### src/rtl/pf_i2c_master_ctrl.sv
// pf_i2c_master_ctrl
//  Byte-level I2C master sequencer for two open-drain PF_IO pads (SDA, SCL).
//  Runs START / WRITE / READ / STOP commands from a valid/ready port and
//  returns ACK status and read data with a one-cycle response pulse.
//
//  Parameter
//    CLK_DIV      clk cycles per SCL quarter period (2..65535)
//  Ports
//    clk_i, reset_i           clock, synchronous active-high reset
//    cmd_valid_i/cmd_ready_o  command handshake
//    cmd_i[2:0]               000 START, 001 WRITE, 010 READ, 011 STOP, 1xx illegal
//    cmd_ack_i                READ: 1 = master ACKs the byte, 0 = NACK
//    wdata_i[7:0]             WRITE byte, sent MSB first
//    rdata_o[7:0]             READ result, valid with rsp_valid_o
//    rsp_valid_o              one-cycle completion pulse
//    rsp_nack_o               WRITE: slave did not acknowledge
//    rsp_err_o                illegal command code
//    busy_o                   bus owned (START done .. STOP done)
//    sda_d_o/scl_d_o          pad data, tied low (open drain)
//    sda_e_o/scl_e_o          1 = pull pad low, 0 = release
//    sda_y_i/scl_y_i          pad inputs
//  Build option
//    I2C_CLK_STRETCH_EN       when defined, the quarter counter holds in Q1/Q2
//                             while scl_y_i is low (slave clock stretching)

module pf_i2c_master_ctrl #(
    parameter int unsigned CLK_DIV = 125
) (
    input  logic       clk_i,
    input  logic       reset_i,
    input  logic       cmd_valid_i,
    output logic       cmd_ready_o,
    input  logic [2:0] cmd_i,
    input  logic       cmd_ack_i,
    input  logic [7:0] wdata_i,
    output logic [7:0] rdata_o,
    output logic       rsp_valid_o,
    output logic       rsp_nack_o,
    output logic       rsp_err_o,
    output logic       busy_o,
    output logic       sda_d_o,
    output logic       sda_e_o,
    input  logic       sda_y_i,
    output logic       scl_d_o,
    output logic       scl_e_o,
    input  logic       scl_y_i
);

    localparam int unsigned QW = (CLK_DIV > 2) ? $clog2(CLK_DIV) : 1;
    localparam logic [QW-1:0] QMAX = QW'(CLK_DIV - 1);

    localparam logic [2:0] CMD_START = 3'b000;
    localparam logic [2:0] CMD_WRITE = 3'b001;
    localparam logic [2:0] CMD_READ  = 3'b010;
    localparam logic [2:0] CMD_STOP  = 3'b011;

    typedef enum logic [2:0] {
        S_IDLE,
        S_START,
        S_BIT,
        S_STOP,
        S_DONE
    } state_e;

    state_e      state_q, state_d;
    logic [QW-1:0] qcnt_q, qcnt_d;
    logic [1:0]  quar_q, quar_d;
    logic [3:0]  bit_q, bit_d;
    logic [2:0]  cmd_q, cmd_d;
    logic [7:0]  wdata_q, wdata_d;
    logic        ack_q, ack_d;
    logic [7:0]  shift_q, shift_d;
    logic        nack_q, nack_d;
    logic [7:0]  rdata_q, rdata_d;
    logic        cmd_ready_q, cmd_ready_d;
    logic        rsp_valid_q, rsp_valid_d;
    logic        rsp_nack_q, rsp_nack_d;
    logic        rsp_err_q, rsp_err_d;
    logic        busy_q, busy_d;
    logic        sda_e_q, sda_e_d;
    logic        scl_e_q, scl_e_d;
    logic        hold_c;
    logic        tick_c;

    // SDA pull-down for data bit idx (0..7 data, 8 = acknowledge slot)
    function automatic logic bit_sda(input logic [2:0] cmd, input logic [7:0] wdata,
                                     input logic ack, input logic [3:0] idx);
        logic v;
        v = 1'b0;
        if (idx < 4'd8) begin
            if (cmd == CMD_WRITE) v = ~wdata[3'(4'd7 - idx)];
        end else if (cmd == CMD_READ) begin
            v = ack;
        end
        return v;
    endfunction

`ifdef I2C_CLK_STRETCH_EN
    // Slave holding SCL low freezes the high phase
    assign hold_c = (state_q == S_START || state_q == S_BIT || state_q == S_STOP) &&
                    (quar_q == 2'd1 || quar_q == 2'd2) && !scl_y_i;
`else
    logic scl_y_unused;
    assign scl_y_unused = scl_y_i;
    assign hold_c       = 1'b0;
`endif

    assign tick_c = (qcnt_q == QMAX) && !hold_c;

    // State and output registers
    always_ff @(posedge clk_i) begin
        if (reset_i) begin
            state_q     <= S_IDLE;
            qcnt_q      <= '0;
            quar_q      <= 2'd0;
            bit_q       <= 4'd0;
            cmd_q       <= 3'd0;
            wdata_q     <= 8'h00;
            ack_q       <= 1'b0;
            shift_q     <= 8'h00;
            nack_q      <= 1'b0;
            rdata_q     <= 8'h00;
            cmd_ready_q <= 1'b1;
            rsp_valid_q <= 1'b0;
            rsp_nack_q  <= 1'b0;
            rsp_err_q   <= 1'b0;
            busy_q      <= 1'b0;
            sda_e_q     <= 1'b0;
            scl_e_q     <= 1'b0;
        end else begin
            state_q     <= state_d;
            qcnt_q      <= qcnt_d;
            quar_q      <= quar_d;
            bit_q       <= bit_d;
            cmd_q       <= cmd_d;
            wdata_q     <= wdata_d;
            ack_q       <= ack_d;
            shift_q     <= shift_d;
            nack_q      <= nack_d;
            rdata_q     <= rdata_d;
            cmd_ready_q <= cmd_ready_d;
            rsp_valid_q <= rsp_valid_d;
            rsp_nack_q  <= rsp_nack_d;
            rsp_err_q   <= rsp_err_d;
            busy_q      <= busy_d;
            sda_e_q     <= sda_e_d;
            scl_e_q     <= scl_e_d;
        end
    end

    // Next state; pad enables are set for the quarter being entered
    always_comb begin
        state_d     = state_q;
        qcnt_d      = qcnt_q;
        quar_d      = quar_q;
        bit_d       = bit_q;
        cmd_d       = cmd_q;
        wdata_d     = wdata_q;
        ack_d       = ack_q;
        shift_d     = shift_q;
        nack_d      = nack_q;
        rdata_d     = rdata_q;
        cmd_ready_d = cmd_ready_q;
        rsp_valid_d = 1'b0;
        rsp_nack_d  = 1'b0;
        rsp_err_d   = 1'b0;
        busy_d      = busy_q;
        sda_e_d     = sda_e_q;
        scl_e_d     = scl_e_q;

        if ((state_q == S_START || state_q == S_BIT || state_q == S_STOP) && !hold_c) begin
            qcnt_d = tick_c ? '0 : qcnt_q + QW'(1);
            if (tick_c) quar_d = quar_q + 2'd1;
        end

        case (state_q)
            S_IDLE: begin
                if (cmd_valid_i && cmd_ready_q) begin
                    cmd_d       = cmd_i;
                    wdata_d     = wdata_i;
                    ack_d       = cmd_ack_i;
                    cmd_ready_d = 1'b0;
                    qcnt_d      = '0;
                    quar_d      = 2'd0;
                    bit_d       = 4'd0;
                    case (cmd_i)
                        CMD_START: begin
                            state_d = S_START;
                            sda_e_d = 1'b0;
                        end
                        CMD_WRITE, CMD_READ: begin
                            state_d = S_BIT;
                            scl_e_d = 1'b1;
                            sda_e_d = bit_sda(cmd_i, wdata_i, cmd_ack_i, 4'd0);
                        end
                        CMD_STOP: begin
                            state_d = S_STOP;
                            sda_e_d = 1'b1;
                        end
                        default: state_d = S_DONE;
                    endcase
                end
            end
            S_START: begin
                if (tick_c) begin
                    case (quar_q)
                        2'd0: scl_e_d = 1'b0;
                        2'd1: sda_e_d = 1'b1;
                        2'd2: scl_e_d = 1'b1;
                        default: begin
                            state_d = S_DONE;
                            busy_d  = 1'b1;
                        end
                    endcase
                end
            end
            S_BIT: begin
                if (tick_c) begin
                    case (quar_q)
                        2'd0: scl_e_d = 1'b0;
                        2'd1: ;
                        2'd2: begin
                            scl_e_d = 1'b1;
                            if (bit_q < 4'd8) shift_d = {shift_q[6:0], sda_y_i};
                            else nack_d = sda_y_i;
                        end
                        default: begin
                            if (bit_q == 4'd8) begin
                                state_d = S_DONE;
                            end else begin
                                bit_d   = bit_q + 4'd1;
                                sda_e_d = bit_sda(cmd_q, wdata_q, ack_q, bit_q + 4'd1);
                            end
                        end
                    endcase
                end
            end
            S_STOP: begin
                if (tick_c) begin
                    case (quar_q)
                        2'd0: scl_e_d = 1'b0;
                        2'd1: sda_e_d = 1'b0;
                        2'd2: ;
                        default: begin
                            state_d = S_DONE;
                            busy_d  = 1'b0;
                        end
                    endcase
                end
            end
            S_DONE: begin
                state_d     = S_IDLE;
                rsp_valid_d = 1'b1;
                cmd_ready_d = 1'b1;
                rsp_nack_d  = (cmd_q == CMD_WRITE) && nack_q;
                rsp_err_d   = cmd_q[2];
                if (cmd_q == CMD_READ) rdata_d = shift_q;
            end
            default: state_d = S_IDLE;
        endcase
    end

    assign cmd_ready_o = cmd_ready_q;
    assign rdata_o     = rdata_q;
    assign rsp_valid_o = rsp_valid_q;
    assign rsp_nack_o  = rsp_nack_q;
    assign rsp_err_o   = rsp_err_q;
    assign busy_o      = busy_q;
    assign sda_e_o     = sda_e_q;
    assign scl_e_o     = scl_e_q;
    assign sda_d_o     = 1'b0;
    assign scl_d_o     = 1'b0;

endmodule

### config.mk
export PLATFORM = ihp-sg13g2
export DESIGN_NAME = pf_i2c_master_ctrl
export DESIGN_NICKNAME = d
export VERILOG_FILES = /design/src/rtl/pf_i2c_master_ctrl.sv
export SDC_FILE = /design/constraint.sdc
export NUM_CORES = 1
export LEC_CHECK = 0
export ABC_AREA = 1
export ABC_CLOCK_PERIOD_IN_PS = 2270
export BUFFER_PORTS_ARGS = -buffer_cell sg13g2_buf_2
export CORE_MARGIN = 24
export CORE_UTILIZATION = 62
export DETAILED_ROUTE_END_ITERATION = 7
export PLACE_DENSITY_LB_ADDON = 0.15
export SYNTH_ARGS = -nofsm -noshare
export SYNTH_HDL_FRONTEND = slang
export SYNTH_SLANG_ARGS = --single-unit
### constraint.sdc
create_clock -name clk_i -period 2.27 [get_ports clk_i]
set_input_delay 0 -clock clk_i [delete_from_list [all_inputs] [get_ports clk_i]]
set_output_delay 0 -clock clk_i [all_outputs]
set_load 0.02 [all_outputs]
### ihp-sg13g2_excerpts/config.mk
# Some lines of ihp-sg13g2/config.mk
# The design's config.mk overrides what is set with ?=.
export DONT_USE_CELLS += \
sg13g2_lgcp_1 \
sg13g2_sighold \
sg13g2_slgcp_1 \
sg13g2_dfrbp_2
export IO_PLACER_V ?= Metal2
export IO_PLACER_H ?= Metal3
export MIN_ROUTING_LAYER    ?= Metal2
export MAX_ROUTING_LAYER    ?= Metal5
### ihp-sg13g2_excerpts/tech.lef
# Some lines of ihp-sg13g2/lef/sg13g2_tech.lef
LAYER Metal2
  TYPE ROUTING ;
  DIRECTION VERTICAL ;
  PITCH 0.48 ;
  WIDTH 0.20 ;
END Metal2
LAYER Metal3
  TYPE ROUTING ;
  DIRECTION HORIZONTAL ;
  PITCH 0.42 ;
  WIDTH 0.20 ;
END Metal3
LAYER Metal4
  TYPE ROUTING ;
  DIRECTION VERTICAL ;
  PITCH 0.48 ;
  WIDTH 0.20 ;
END Metal4
LAYER Metal5
  TYPE ROUTING ;
  DIRECTION HORIZONTAL ;
  PITCH 0.42 ;
  WIDTH 0.20 ;
END Metal5
# Some lines of ihp-sg13g2/lef/sg13g2_stdcell.lef
SITE CoreSite
  CLASS CORE ;
  SIZE 0.48 BY 3.78 ;
END CoreSite
### ihp-sg13g2_excerpts/setRC.tcl
# Some lines of ihp-sg13g2/setRC.tcl
# kohm/um and pF/um, for estimates until the routed wires are extracted.
set_layer_rc -layer Metal2 -resistance 2.53519E-03 -capacitance 1.69121E-04
set_layer_rc -layer Metal3 -resistance 1.54329E-03 -capacitance 1.82832E-04
set_layer_rc -layer Metal4 -resistance 6.31424E-04 -capacitance 1.66454E-04
set_layer_rc -layer Metal5 -resistance 6.84051E-04 -capacitance 8.57431E-05
set_wire_rc -signal -resistance 2.07259E-03 -capacitance 1.73072E-04
set_wire_rc -clock -resistance 2.48603E-03 -capacitance 1.44812E-04
### ihp-sg13g2_excerpts/cells.lib
/* Excerpt of the cell library that the flow read, with its values unchanged. Cells: for some kinds
   of gate, the type with the most instances after synthesis of run 1. Some cells of the worst setup
   path after synthesis of run 1 are included. Delay tables are given for some arcs of that path,
   cut to the rows and columns near its slews and loads. Of an arc's conditions, only those that set
   its delay on the path are kept. The other tables are samples, cut to their first index points.
   Everything else is left out. */
/* ihp-sg13g2/lib/sg13g2_stdcell_typ_1p20V_25C.lib */
library (sg13g2_stdcell_typ_1p20V_25C) {
  delay_model : table_lookup;
  capacitive_load_unit (1,pf);
  leakage_power_unit : "1pW";
  time_unit : "1ns";
  voltage_unit : "1V";
  nom_temperature : 25;
  nom_voltage : 1.2;
  operating_conditions (sg13g2_stdcell_typ_1p20V_25C) {
    process : 1;
    temperature : 25;
    voltage : 1.2;
  }
  power_lut_template (POWER_7x7ds1) {
    variable_1 : input_transition_time;
    variable_2 : total_output_net_capacitance;
  }
  lu_table_template (TIMING_DELAY_7x7ds1) {
    variable_1 : input_net_transition;
    variable_2 : total_output_net_capacitance;
  }
  power_lut_template (passive_POWER_7x1ds1) {
    variable_1 : input_transition_time;
  }
  cell (sg13g2_a21oi_1) {
    area : 9.072;
    cell_leakage_power : 114.477;
    pin (Y) {
      direction : "output";
      function : "!((A1*A2)+B1)";
      max_capacitance : 0.3;
      internal_power () {
        related_pin : "B1";
        rise_power (POWER_7x7ds1) {
          index_1 ("0.0186, 0.0966, 0.174");
          index_2 ("0.001, 0.0234, 0.039");
          values ( \
            "0.00220478, 0.00264468, 0.0026041", \
            "0.00214634, 0.00240001, 0.00244723", \
            "0.00229774, 0.00232475, 0.00238325" \
          );
        }
      }
    }
    pin (A1) {
      direction : "input";
      capacitance : 0.00301392;
    }
    pin (A2) {
      direction : "input";
      capacitance : 0.00304949;
    }
    pin (B1) {
      direction : "input";
      capacitance : 0.00287829;
    }
  }
  cell (sg13g2_a21oi_2) {
    area : 14.5152;
    pin (Y) {
      direction : "output";
      function : "!((A1*A2)+B1)";
      max_capacitance : 0.6;
      timing () {
        related_pin : "B1";
        timing_sense : negative_unate;
        timing_type : combinational;
        when : "(A1 * !A2)";
        cell_rise (TIMING_DELAY_7x7ds1) {
          index_1 ("0.0186, 0.0966");
          index_2 ("0.001, 0.0468, 0.078");
          values ( \
            "0.0401992, 0.177198, 0.267732", \
            "0.0660543, 0.212434, 0.303201" \
          );
        }
      }
    }
    pin (A1) {
      direction : "input";
      capacitance : 0.00581304;
    }
    pin (A2) {
      direction : "input";
      capacitance : 0.00608028;
    }
    pin (B1) {
      direction : "input";
      capacitance : 0.00564011;
    }
  }
  cell (sg13g2_buf_8) {
    area : 23.5872;
    pin (X) {
      direction : "output";
      function : "A";
      max_capacitance : 2.4;
      timing () {
        related_pin : "A";
        timing_sense : positive_unate;
        timing_type : combinational;
        cell_rise (TIMING_DELAY_7x7ds1) {
          index_1 ("0.0966, 0.174");
          index_2 ("0.001, 0.1872, 0.312");
          values ( \
            "0.0936785, 0.167695, 0.211413", \
            "0.118276, 0.194256, 0.23788" \
          );
        }
      }
    }
    pin (A) {
      direction : "input";
      capacitance : 0.00856578;
    }
  }
  cell (sg13g2_dfrbpq_1) {
    area : 48.9888;
    cell_leakage_power : 510.516;
    pin (Q) {
      direction : "output";
      function : "IQ";
      max_capacitance : 0.3;
    }
    pin (CLK) {
      direction : "input";
      capacitance : 0.00276968;
      internal_power () {
        rise_power (passive_POWER_7x1ds1) {
          index_1 ("0.0186, 0.0966");
          values ( \
            "0.0110468, 0.0106605" \
          );
        }
      }
    }
    pin (D) {
      direction : "input";
      capacitance : 0.00141962;
    }
    pin (RESET_B) {
      direction : "input";
      capacitance : 0.00508666;
    }
    ff (IQ,IQN) {
      clear : "RESET_B'";
      clocked_on : "CLK";
      next_state : "D";
    }
  }
  cell (sg13g2_inv_1) {
    area : 5.4432;
    cell_leakage_power : 63.0032;
    pin (Y) {
      direction : "output";
      function : "!(A)";
      max_capacitance : 0.3;
    }
    pin (A) {
      direction : "input";
      capacitance : 0.00286745;
    }
  }
  cell (sg13g2_inv_2) {
    area : 7.2576;
    pin (Y) {
      direction : "output";
      function : "!(A)";
      max_capacitance : 0.6;
      timing () {
        related_pin : "A";
        timing_sense : negative_unate;
        timing_type : combinational;
        cell_rise (TIMING_DELAY_7x7ds1) {
          index_1 ("0.0186, 0.0966");
          index_2 ("0.001, 0.0468, 0.078");
          values ( \
            "0.0178818, 0.0843021, 0.127549", \
            "0.0336635, 0.126716, 0.171697" \
          );
        }
      }
    }
    pin (A) {
      direction : "input";
      capacitance : 0.00567488;
    }
  }
  cell (sg13g2_nand2_1) {
    area : 7.2576;
    cell_leakage_power : 81.2456;
    pin (Y) {
      direction : "output";
      function : "!(A*B)";
      max_capacitance : 0.3;
    }
    pin (A) {
      direction : "input";
      capacitance : 0.00288593;
    }
    pin (B) {
      direction : "input";
      capacitance : 0.00297812;
    }
  }
  cell (sg13g2_nand3_1) {
    area : 9.072;
    pin (Y) {
      direction : "output";
      function : "!(A*B*C)";
      max_capacitance : 0.3;
      timing () {
        related_pin : "C";
        timing_sense : negative_unate;
        timing_type : combinational;
        cell_fall (TIMING_DELAY_7x7ds1) {
          index_1 ("0.0186, 0.0966");
          index_2 ("0.001, 0.0234");
          values ( \
            "0.0571511, 0.192513", \
            "0.0828929, 0.223763" \
          );
        }
      }
    }
    pin (A) {
      direction : "input";
      capacitance : 0.00287977;
    }
    pin (B) {
      direction : "input";
      capacitance : 0.00300949;
    }
    pin (C) {
      direction : "input";
      capacitance : 0.00297917;
    }
  }
  cell (sg13g2_nor2_2) {
    area : 10.8864;
    pin (Y) {
      direction : "output";
      function : "!(A+B)";
      max_capacitance : 0.3;
      timing () {
        related_pin : "B";
        timing_sense : negative_unate;
        timing_type : combinational;
        cell_rise (TIMING_DELAY_7x7ds1) {
          index_1 ("0.0186, 0.0966");
          index_2 ("0.0234, 0.039, 0.0648");
          values ( \
            "0.0993172, 0.144975, 0.219761", \
            "0.133242, 0.179925, 0.255235" \
          );
        }
      }
    }
    pin (A) {
      direction : "input";
      capacitance : 0.00580332;
    }
    pin (B) {
      direction : "input";
      capacitance : 0.00560432;
    }
  }
  cell (sg13g2_o21ai_1) {
    area : 9.072;
    cell_leakage_power : 126.64;
    pin (Y) {
      direction : "output";
      function : "!((A1+A2)*B1)";
      max_capacitance : 0.3;
      timing () {
        related_pin : "A2";
        timing_sense : negative_unate;
        timing_type : combinational;
        cell_fall (TIMING_DELAY_7x7ds1) {
          index_1 ("0.0186, 0.0966");
          index_2 ("0.001, 0.0234");
          values ( \
            "0.0393224, 0.133673", \
            "0.0625656, 0.168741" \
          );
        }
      }
    }
    pin (A1) {
      direction : "input";
      capacitance : 0.00337155;
    }
    pin (A2) {
      direction : "input";
      capacitance : 0.0033406;
    }
    pin (B1) {
      direction : "input";
      capacitance : 0.00320963;
    }
  }
}
* After elaboration in Yosys (flattened, before gate mapping) *
Index checks and enable logic that the tools add are counted.

storage, ports and cells
  logic and storage cells = 138
  bits in writable memories = 0
  bits of input ports = 17
  flip-flop bits (word level) = 52
  ROM bits = 0
  memories kept = 0
  output and inout bits = 17
  latch bits = 0

cells by class
  reductions and logical operators = 27
  multiply operators = 0
  shifts and indexed selects = 0
  equality and inequality tests = 31
  div/mod/pow operators = 0
  add/sub/neg operators = 4
  muxes and demuxes = 52
  magnitude comparators = 3
  bitwise logic cells = 4

operator list
  kind                                            number
  2-to-1 mux 7 bit                                4
  2-to-1 mux 1 bit                                24
  != test 2 bit (second input constant)           10
  2-to-1 mux 3 bit                                6
  case mux 3 bit (3 select lines)                 2
  2-to-1 mux 4 bit                                4
  == test 3 x 2 -> 1 bit (second input constant)  5
  != test 2 x 1 -> 1 bit (second input constant)  6
  AND reduction 10 bit                            1
  AND reduction 5 bit                             2
  == test 3 x 1 -> 1 bit (second input constant)  3
  < comparator 4 bit (second input constant)      2
  2-to-1 mux 2 bit                                4
  case mux 4 bit (2 select lines)                 1
  AND reduction 4 bit                             2
  OR reduction 2 bit                              4
  adder 7 x 1 -> 7 bit (second input constant)    1
  == test 7 bit (second input constant)           1
  AND reduction 7 bit                             1
  zero test 3 bit                                 2
  case mux 1 bit (2 select lines)                 3
  case mux 1 bit (3 select lines)                 2
  AND reduction 2 bit                             3
  AND reduction 6 bit                             1
  other kinds (20)                                27

* Longest topological paths before layout *
Gate-level depths: netlist of run 1.

  depth in word-level cells = 11
  depth in mapped cells = 12
  gate-level depth less buffers = 12

* Worst setup path after synthesis of run 1 *
OpenSTA, ideal clock, no wires.

  path kind = register to register
  start point = register state_q[2]
  end point = register shift_q[5]
  cell stages (with the launch flop) = 9
  path slack = 1201 ps
  data arrival time = 948 ps
  library setup time = 122 ps
  period minus slack after synthesis = 1069 ps
  path through = dfrbpq_1 nor2_2 nand2_2 inv_2 nand3_1 nor2_2 buf_8 o21ai_1 a21oi_2

between the ends
  cells in the longest elaborated chain, start to end = 2

RTL lines
  item                           RTL line  text
  start: declaration             65        state_e state_q, state_d;
  start signal: assignment       131       state_q <= state_d;
  == test 3 x 2 -> 1 bit         176       case (state_q)
  AND reduction 4 bit (no line)  --
  end signal: assignment         138       shift_q <= shift_d;
  end: declaration               72        logic [7:0] shift_q, shift_d;

No other way between the ends.
A chain may end at the register's enable or synchronous reset.

* Worst setup path in the final report of run 1 *
  start point = register state_q[1]
  end point = register wdata_q[2]

between the ends
  cells in the longest elaborated chain, start to end = 2

RTL lines
  item                           RTL line  text
  zero test 3 bit                176
  AND reduction 2 bit (no line)  --
  end signal: assignment         136       wdata_q <= wdata_d;
  end: declaration               70        logic [7:0] wdata_q, wdata_d;

No other way between the ends.

* Use of the excerpt's cells after synthesis of run 1 *
instances and area
  library cell                   number  area of all instances (um^2)
  dfrbpq_1                       52      2547.4
  inv_1                          49      266.7
  a21oi_1                        38      344.7
  nand2_1                        36      261.3
  o21ai_1                        33      299.4
  nand3_1                        19      172.4
  nor2_2                         9       98.0
  inv_2                          6       43.5
  buf_8                          2       47.2
  a21oi_2                        2       29.0
  types not in the excerpt (19)  81      736.6
  total                          327     4846.2

* Cell delays on the worst setup path before layout of run 1 *
OpenSTA, ideal clock, no wires.

launch
  path kind = register to register
  clock arrival at the launching flip-flop = 0.0000 ns

arc by arc
  library cell  timing arc  edge in and out  input slew (ns)  fanout  output load (pF)  arc delay (ns)
  dfrbpq_1      CLK->Q      rise->fall       0.0000           7       0.0288            0.2122
  nor2_2        A->Y        fall->rise       0.0948           2       0.0088            0.0879
  nand2_2       A->Y        rise->fall       0.0606           5       0.0178            0.0801
  inv_2         A->Y        fall->rise       0.0702           5       0.0182            0.0599
  nand3_1       C->Y        rise->fall       0.0524           2       0.0083            0.1132
  nor2_2        B->Y        fall->rise       0.0962           7       0.0299            0.1525
  buf_8         A->X        rise->rise       0.1447           10      0.0380            0.1239
  o21ai_1       A2->Y       rise->fall       0.0377           1       0.0055            0.0645
  a21oi_2       B1->Y       fall->rise       0.0550           1       0.0014            0.0535

end of the path
  data arrival time = 0.9477 ns
  data required time = 2.1483 ns
  path slack = 1.2006 ns

==> results of run 1 <==
logic make-up (layout without fill, tap and decap cells):
kind of cell	count (synthesis)	in the layout	synth area share [%]
XOR/XNOR	6	6	1.80
buffers and inverters	67	125	9.14
other	2	54	0.300
flip-flops	52	52	52.6
AND/OR/NAND/NOR	126	126	22.1
AO/OA/AOI/OAI	74	74	14.1
worst max-delay path, cell delays in order, from the launching register on:
cell and delay (ns):
dfrbpq_1 0.22, nor2_2 0.13, inv_2 0.07, nor2_2 0.10
inv_2 0.05, nor2_2 0.14, buf_1 0.20, buf_1 0.19
o21ai_1 0.09, a21oi_1 0.07
area by class of cell:
type	instances	area, um2	area share (%)
tie cells	54	392	6.70
clock inverters	4	21.8	0.372
multi-input cells	206	1840	31.5
flip-flops and latches	52	2550	43.6
inverters	57	332	5.68
clock buffers	9	131	2.23
repair buffers	55	581	9.93
how the worst max path moves through the flow:
stage                       to       start  slack [ns]  depth (start not counted)
floorplan           shift_q[5]  state_q[2]        1.20                          8
global placement    wdata_q[2]  state_q[1]        0.96                          9
detailed placement  wdata_q[2]  state_q[1]        0.89                          9
CTS                 wdata_q[2]  state_q[1]        0.88                          9
global route        wdata_q[2]  state_q[1]        0.74                          9
finish              wdata_q[2]  state_q[1]        0.88                          9
flip-flops by register name (all words and copies together), names as in the netlist:
name and flops:
rdata_o 8, shift_q 8, wdata_q 8, qcnt_q 7
bit_q 4, cmd_q 3, state_q 3, quar_q 2
ack_q 1, busy_o 1, cmd_ready_o 1, nack_q 1
rsp_err_o 1, rsp_nack_o 1, rsp_valid_o 1, scl_e_o 1
sda_e_o 1
routing by layer:
layer / global-route usage (%) / vias to the layer above / wire, um
Metal5: 0 / - / 0
Metal4: 0 / 0 / 169
Metal3: 9.28 / 45 / 3380
Metal2: 16.5 / 970 / 4490
Metal1: - / 1251 / -
layout by cell type (no fill, tap or decap), types with 9 or more instances in the layout:
cell	Yosys	layout
inv_1	49	53
dfrbpq_1	52	52
tiehi	1	52
a21oi_1	38	38
nand2_1	36	36
o21ai_1	33	33
nor2_1	30	30
buf_2	3	30
nand3_1	19	19
dlygate4sd3_1	0	14
buf_1	5	11
nor3_1	10	10
nor2_2	9	9
buf_4	0	9
stage by stage:
| stage | setup WS (ns) | utilization [%] | instances | hold WS, ns |
|---|---|---|---|---|
| floorplan | 1.20 | - | 379 | 0.0990 |
| global placement | 0.965 | 74.4 | 410 | 0.164 |
| detailed placement | 0.893 | 74.4 | 410 | 0.168 |
| CTS | 0.877 | 79.6 | 437 | 0.0215 |
| global route | 0.742 | 79.6 | 437 | 0.0227 |
| finish | 0.881 | 79.6 | 437 | 0.0345 |
power breakdown:
part           internal (mW)  switching, mW
Sequential              1.43         0.0688
Clock                  0.152          0.195
Combinational          0.222          0.393
repair_timing:
action                                 4_1_cts  5_1_grt
hold buffers                                14        0
gates resized for setup                      0        0
endpoints found under the hold margin       20        0
==> impl_metrics.yaml, run 1 <==
outcome:
  status: "finished, final reports clean"
placement:
  port_buffers: 30
  hpwl_um: 6160
  gp_congestion: 0.466
  placed_area_um2: 5460
layout:
  layout.nets: 452
  drive_above_1_share_pct: 15.1
  n_fill_cell: 325
  fin_area_um2: 5850
  syn2layout_area_growth_pct: 20.6
  antenna_cells: 0
synthesis:
  synth_top_cells_by_area: "dfrbpq_1, a21oi_1, o21ai_1"
  synth-main-ff-cell: "dfrbpq_1"
  yosysMostFrequentCell: "dfrbpq_1"
  synth_top_area_share_pct: 52.6
  ys_ff_latch: 52
  syn-cell-area_um2: 4850
  synth_cells: 327
  synthDistinctLibCells: 29
  avgSynthCellArea_um2: 14.8
  netlist_top_cells_count: "dfrbpq_1, inv_1, a21oi_1"
  synth_area_leader_cell: "dfrbpq_1"
  yosysSeqAreaShare_pct: 52.6
  synth_warnings: 1
clocking:
  clk_latency_ns: 0.23
  clockBufferDepth: 2
  cts_buffers: 9
  cts_root_buf: "buf_4"
  cts_setup_buffers: 0
  cts.clk_slew.worst_paths_ns: 0.05
  htreeDepth: 3
  cts_sinks: 52
  cts_tree: "done"
die:
  rows: 22
  core_area_um2: 7340
  nWellTaps: 0
  die-height_um: 136
  io_pins: 34
  start_util_pct: 66.0
  die_w_um: 136
  dieArea_um2: 18600
sta:
  max_freq_mhz: 720
  setup_viol: 0
  period_share_pct: 61.2
  hold_viol: 0
  setup_tns_ns: 0
  maxSlewHeadroom_pct: 87.9
  rsz0062_at_grt: "false"
  slew_viol_final: 0
  drv_fanout: 0
  worst_pin_slew_ns: 0.305
  clock_skew_ns: 0.00483
  finalCriticalPeriod_ns: 1.39
routing:
  drt_iter0_markers: 221
  wl_per_cell_um: 18.4
  ant_nets: 0
  drc: 0
  dr.pass1.iters: 4
  viasPerCell: 5.19
  wl_um: 8030
  dr_total_vias: 2266
hold_path:
  hold_start: "cmd_valid_i"
  hp-class: "in -> reg"
  hold_path_depth: 4
  min_to: "cmd_ready_o"
critical_path:
  rrSetupSlack_ns: 0.88
  reg2regPathDepth: 9
  worstPathRequired_ns: 2.38
  crit_type: "reg -> reg"
  r2r-end: "wdata_q[2]"
  worstSetupStartpointType: "flop"
  end_kind: "flop"
  reg2reg_from: "state_q[1]"
  cp_max_fo: 8
  arrival_ns: 1.50
pwr:
  power_density_nw_per_um2: 422
  leakage_nw: 122
  ir_worst_vdd_mv: 7.91
  fin_total_pwr_mw: 2.47
global_route:
  grt_usage_pct: 6.23
  grt_pass1_vias: 2291
  grt_max_degree: 9
  antenna_found_initial: 0
  overflow: 0
  grt_pass1_wl_um: 13100
job:
  drv_cap: 0
Power figures use the tool's default switching activity.
==> inputs of run 2 (changes only) <==
Settings changed: ABC_CLOCK_PERIOD_IN_PS 2270 to 1320, CORE_UTILIZATION 62 to 58.
Clock period 2.27 ns to 1.32 ns, I/O delays scaled along.
==> run 2 against run 1 <==
Compared with the run above:
- hold slack got worse by 0.019 ns
- design area increased by 1.9%
- first-iteration DRC count fell by 26%
==> impl_metrics.yaml, run 2 (synthesized netlist as in run 1, its figures left out) <==
global_route:
  grt_pass1_wl_um: 13200
  overflow: 0
  grt_usage_pct: 5.91
  grt_max_degree: 9
  grt_pass1_vias: 2258
  antenna_found_initial: 0
clocking:
  cts_sinks: 52
  cts_root_buf: "buf_4"
  cts_tree: "done"
  cts.clk_slew.worst_paths_ns: 0.05
  htreeDepth: 3
  clk_latency_ns: 0.23
  cts_buffers: 9
  clockBufferDepth: 2
sta:
  setup_slack_ns: 0.111
  max_freq_mhz: 827
  setup_viol: 0
  hold_viol: 0
  worst_pin_slew_ns: 0.313
  maxSlewHeadroom_pct: 87.5
  rsz0062_at_grt: "true"
  finalCriticalPeriod_ns: 1.21
  slew_viol_final: 0
  period_share_pct: 91.6
  drv_fanout: 0
  clock_skew_ns: 0.00306
hold_path:
  hp-class: "in -> reg"
die:
  nWellTaps: 0
  dieArea_um2: 19400
  io_pins: 34
  rows: 23
  core_area_um2: 7930
  start_util_pct: 61.1
  die-height_um: 139
  die_w_um: 139
critical_path:
  crit_type: "reg -> reg"
  end_kind: "flop"
  worstSetupStartpointType: "flop"
  arrival_ns: 1.31
  cp_max_fo: 8
  critPathSlowestCell: "dfrbpq_1"
  worstPathRequired_ns: 1.42
  crit_chain: "inv_4 > nor2b_2 > nand2_2 > inv_2 > nand3_1 > nor2_2 > buf_8 > o21ai_1 > a21oi_1"
  max_stage_delay_ns: 0.22
routing:
  dr.pass1.iters: 4
  viasPerCell: 5.08
  wl_per_cell_um: 17.9
  ant_nets: 0
  dr_total_vias: 2286
  drt_iter0_markers: 163
  wl_um: 8070
  drc: 0
layout:
  layout.nets: 465
  fin_cells: 450
  finish.utilization_pct: 75.1
  syn2layout_area_growth_pct: 22.9
  n_fill_cell: 374
  mostFrequentLayoutCells: "inv_1, tiehi, dfrbpq_1, a21oi_1, nand2_1"
  mostFrequentLayoutCell: "inv_1"
  drive_above_1_share_pct: 16.4
  antenna_cells: 0
placement:
  post-place-cells: 416
  gp_congestion: 0.486
  hpwl_um: 6080
  pre_cts_ws_ns: 0.0971
  port_buffers: 30
pwr:
  leakage_nw: 152
  power_density_nw_per_um2: 719
  fin_total_pwr_mw: 4.28
  ir_worst_vdd_mv: 5.44
outcome:
  status: "finished, final reports clean"
job:
  drv_cap: 0
## run 2: cell count changes in the layout (fill, tap and decap cells not counted), sizes merged
cell,change
buf,+15
dlygate4sd3,-2
## run 2: final timing paths
check,depth (start not counted),endpoint,startpoint,slack (ns)
worst max-delay path,9,shift_q[1],qcnt_q[0],0.11
worst min-delay path,3,cmd_q[0],cmd_i[0],0.02
worst max register to register,9,shift_q[1],qcnt_q[0],0.11
worst min register to register,2,rsp_nack_o,nack_q,0.29
## run 2: cell type report
cell class                      instances  area [um2]  area share (%)
Inverter                               57         332            5.57
Multi-Input combinational cell        206        1840            30.9
Tie cell                               54         392            6.58
Timing Repair Buffer                   68         686            11.5
Clock buffer                            9         131            2.19
Sequential cell                        52        2550            42.9
Clock inverter                          4        21.8           0.366
## run 2: critical path: cells and delay by family, from the launching register on
family          cells  cell delay [ns]
simple gates        4             0.51
flops               1             0.22
buf+inv             3             0.20
compound gates      2             0.16
## run 2: what timing repair did
action | 4_1_cts | 5_1_grt
hold buffers | 12 | 0
setup buffers | 0 | 10
endpoints found under the setup margin | 0 | 10
gates resized for setup | 0 | 6
hold endpoints to repair | 17 | 0
## run 2: routing by layer
| layer | share of wire (%) | GRT usage [%] | wire length, um |
|---|---|---|---|
| Metal2 | 57 | 15.7 | 4620 |
| Metal3 | 41 | 8.76 | 3310 |
| Metal4 | 1.8 | 0 | 148 |
| Metal5 | 0 | 0 | 0 |
## run 2: report_power, final
group          internal (mW)  switching, mW  total [mW]
registers               2.47          0.121        2.59
clock network          0.260          0.326       0.587
logic                  0.425          0.681        1.11
total                   3.16           1.13        4.28
## run 2: metrics by stage
| step | setup TNS, ns | hold WS, ns | cell area (um2) |
|---|---|---|---|
| final | 0 | 0.0159 | 5960 |
| after global routing | -0.0299 | 0.00729 | 5960 |
| after CTS | 0 | 0.00205 | 5870 |
| after detailed placement | 0 | 0.169 | 5520 |
| after global placement | 0 | 0.163 | 5520 |
| after floorplan | 0 | 0.0990 | 5220 |
==> inputs of run 3 (changes only) <==
Settings changed: CORE_UTILIZATION 58 to 35.
==> run 3 against run 2 <==
Compared with the run above:
- sequential power is essentially flat
- worst setup slack gained 0.0080 ns
- via count shrank 3.6%
- cell count grew 1.6%
- utilization shrank 30 points
- die area grew 41%
- clock skew grew 0.0040 ns
- critical endpoint is now sda_e_o
- largest power group unchanged
==> impl_metrics.yaml, run 3 (synthesized netlist as in run 1, its figures left out) <==
routing:
  viasPerCell: 4.82
  drt_iter0_markers: 91
  dr_wl_metal3_um: 3690
  metal2_length_um: 4360
  wl_um: 8100
  wl_metal4_um: 56
  wl_per_cell_um: 17.7
  dr.pass1.iters: 4
  dr_total_vias: 2203
  drc: 0
  ant_nets: 0
placement:
  port_buffers: 30
  placed_area_um2: 5550
  hpwl_um: 6330
  gp_congestion: 0.462
  post-place-cells: 419
clocking:
  cts_root_buf: "buf_4"
  clockBufferDepth: 2
  cts_sinks: 52
  clk_latency_ns: 0.24
  cts_tree: "done"
  cts_buffers: 9
  cts.clk_slew.worst_paths_ns: 0.05
  htreeDepth: 3
die:
  die-height_um: 166
  rows: 30
  nWellTaps: 0
  io_pins: 34
  core_area_um2: 13300
  dieArea_um2: 27400
  start_util_pct: 36.3
  die_w_um: 166
sta:
  hold_viol: 0
  drv_fanout: 0
  period_share_pct: 91.0
  worst_pin_slew_ns: 0.279
  slew_viol_final: 0
  max_freq_mhz: 832
  setup_viol: 0
  clock_skew_ns: 0.00703
  finalCriticalPeriod_ns: 1.20
  maxSlewHeadroom_pct: 88.9
layout:
  fin_cells: 457
  syn2layout_area_growth_pct: 24.6
  drive_above_1_share_pct: 16.2
  fin_area_um2: 6040
  mostFrequentLayoutCell: "inv_1"
  mostFrequentLayoutCells: "inv_1, tiehi, dfrbpq_1, a21oi_1, nand2_1"
  layout.nets: 472
  antenna_cells: 0
critical_path:
  crit_chain: "inv_4 > nor2b_2 > nand4_1 > nand2_2 > nand2_2 > nor2b_1 > nand2b_1 > nand2_1 > nor2b_1"
  worstSetupStartpointType: "flop"
  r2r-end: "sda_e_o"
  cp_max_fo: 3
  reg2reg_from: "qcnt_q[0]"
  max_stage_delay_ns: 0.22
  worstPathRequired_ns: 1.44
  crit_type: "reg -> reg"
  end_kind: "flop"
  rrSetupSlack_ns: 0.12
  reg2regPathDepth: 9
  arrival_ns: 1.32
  critPathSlowestCell: "dfrbpq_1"
job:
  drv_cap: 0
hold_path:
  hold_path_depth: 4
  min_to: "cmd_ready_o"
  hp-class: "in -> reg"
  hold_start: "cmd_valid_i"
outcome:
  status: "finished, final reports clean"
pwr:
  power_density_nw_per_um2: 718
  ir_worst_vdd_mv: 7.20
  leakage_nw: 473
global_route:
  antenna_found_initial: 0
  grt_pass1_wl_um: 13100
  grt_max_degree: 9
  grt_pass1_vias: 2257
  grt_usage_pct: 4.07
  overflow: 0
## run 3: cell count changes in the layout (fill, tap and decap cells not counted), sizes merged
cell / before / now
buf: 65 / 70
dlygate4sd3: 12 / 14
## run 3: worst max-delay path by stage
stage / slack, ns / start / end / depth (start not counted)
2_1_floorplan: 0.25 / state_q[2] / shift_q[5] / 8
3_3_place_gp: 0.12 / qcnt_q[0] / sda_e_o / 9
3_5_place_dp: 0.12 / qcnt_q[0] / sda_e_o / 9
4_1_cts: 0.09 / state_q[2] / shift_q[1] / 8
5_1_grt: -0.003 / state_q[2] / shift_q[4] / 8
6_report: 0.12 / qcnt_q[0] / sda_e_o / 9
## run 3: critical path: cells and delay by family (launching register included)
kind                   cells  cell delay, ns
and+or+nand+nor            8            0.82
DFF                        1            0.22
buffers and inverters      1            0.04
## run 3: repair_timing
action | in CTS | in global routing
setup buffers | 0 | 11
endpoints found under the setup margin | 0 | 7
hold endpoints to repair | 19 | 0
hold buffers | 14 | 0
resized for setup | 0 | 6
## run 3: area by class of cell
| type | instances | area, um2 |
|---|---|---|
| flip-flops and latches | 52 | 2550 |
| inverters | 57 | 332 |
| clock buffers | 9 | 131 |
| fillers | 854 | 7300 |
| repair buffers | 75 | 771 |
| clock inverters | 4 | 21.8 |
| tie cells | 54 | 392 |
| multi-input cells | 206 | 1840 |
## run 3: where the power goes
| part | switching [mW] | internal (mW) |
|---|---|---|
| registers | 0.114 | 2.47 |
| clock network | 0.349 | 0.261 |
| logic | 0.701 | 0.445 |
## run 3: stage by stage
| stage | TNS (ns) | setup WS [ns] | total power, mW | hold slack (ns) | utilization, % |
|---|---|---|---|---|---|
| after floorplan | 0 | 0.251 | 3.39 | 0.0990 | - |
| after global placement | 0 | 0.119 | 3.70 | 0.165 | 41.6 |
| after detailed placement | 0 | 0.123 | 3.70 | 0.169 | 41.6 |
| after CTS | 0 | 0.0910 | 4.34 | 0.0375 | 44.4 |
| after global routing | -0.00334 | -0.00334 | 4.61 | 0.0471 | 45.3 |
| final | 0 | 0.119 | 4.34 | 0.0452 | 45.3 |
## run 3: routing by layer
metal   global-route usage, %  vias to the layer above  part of all wire, %
Metal5                      0                        -                    0
Metal1                      -                     1295                    -
Metal2                   9.80                      892                   54
Metal4                      0                        0                 0.69
Metal3                   6.78                       16                   46
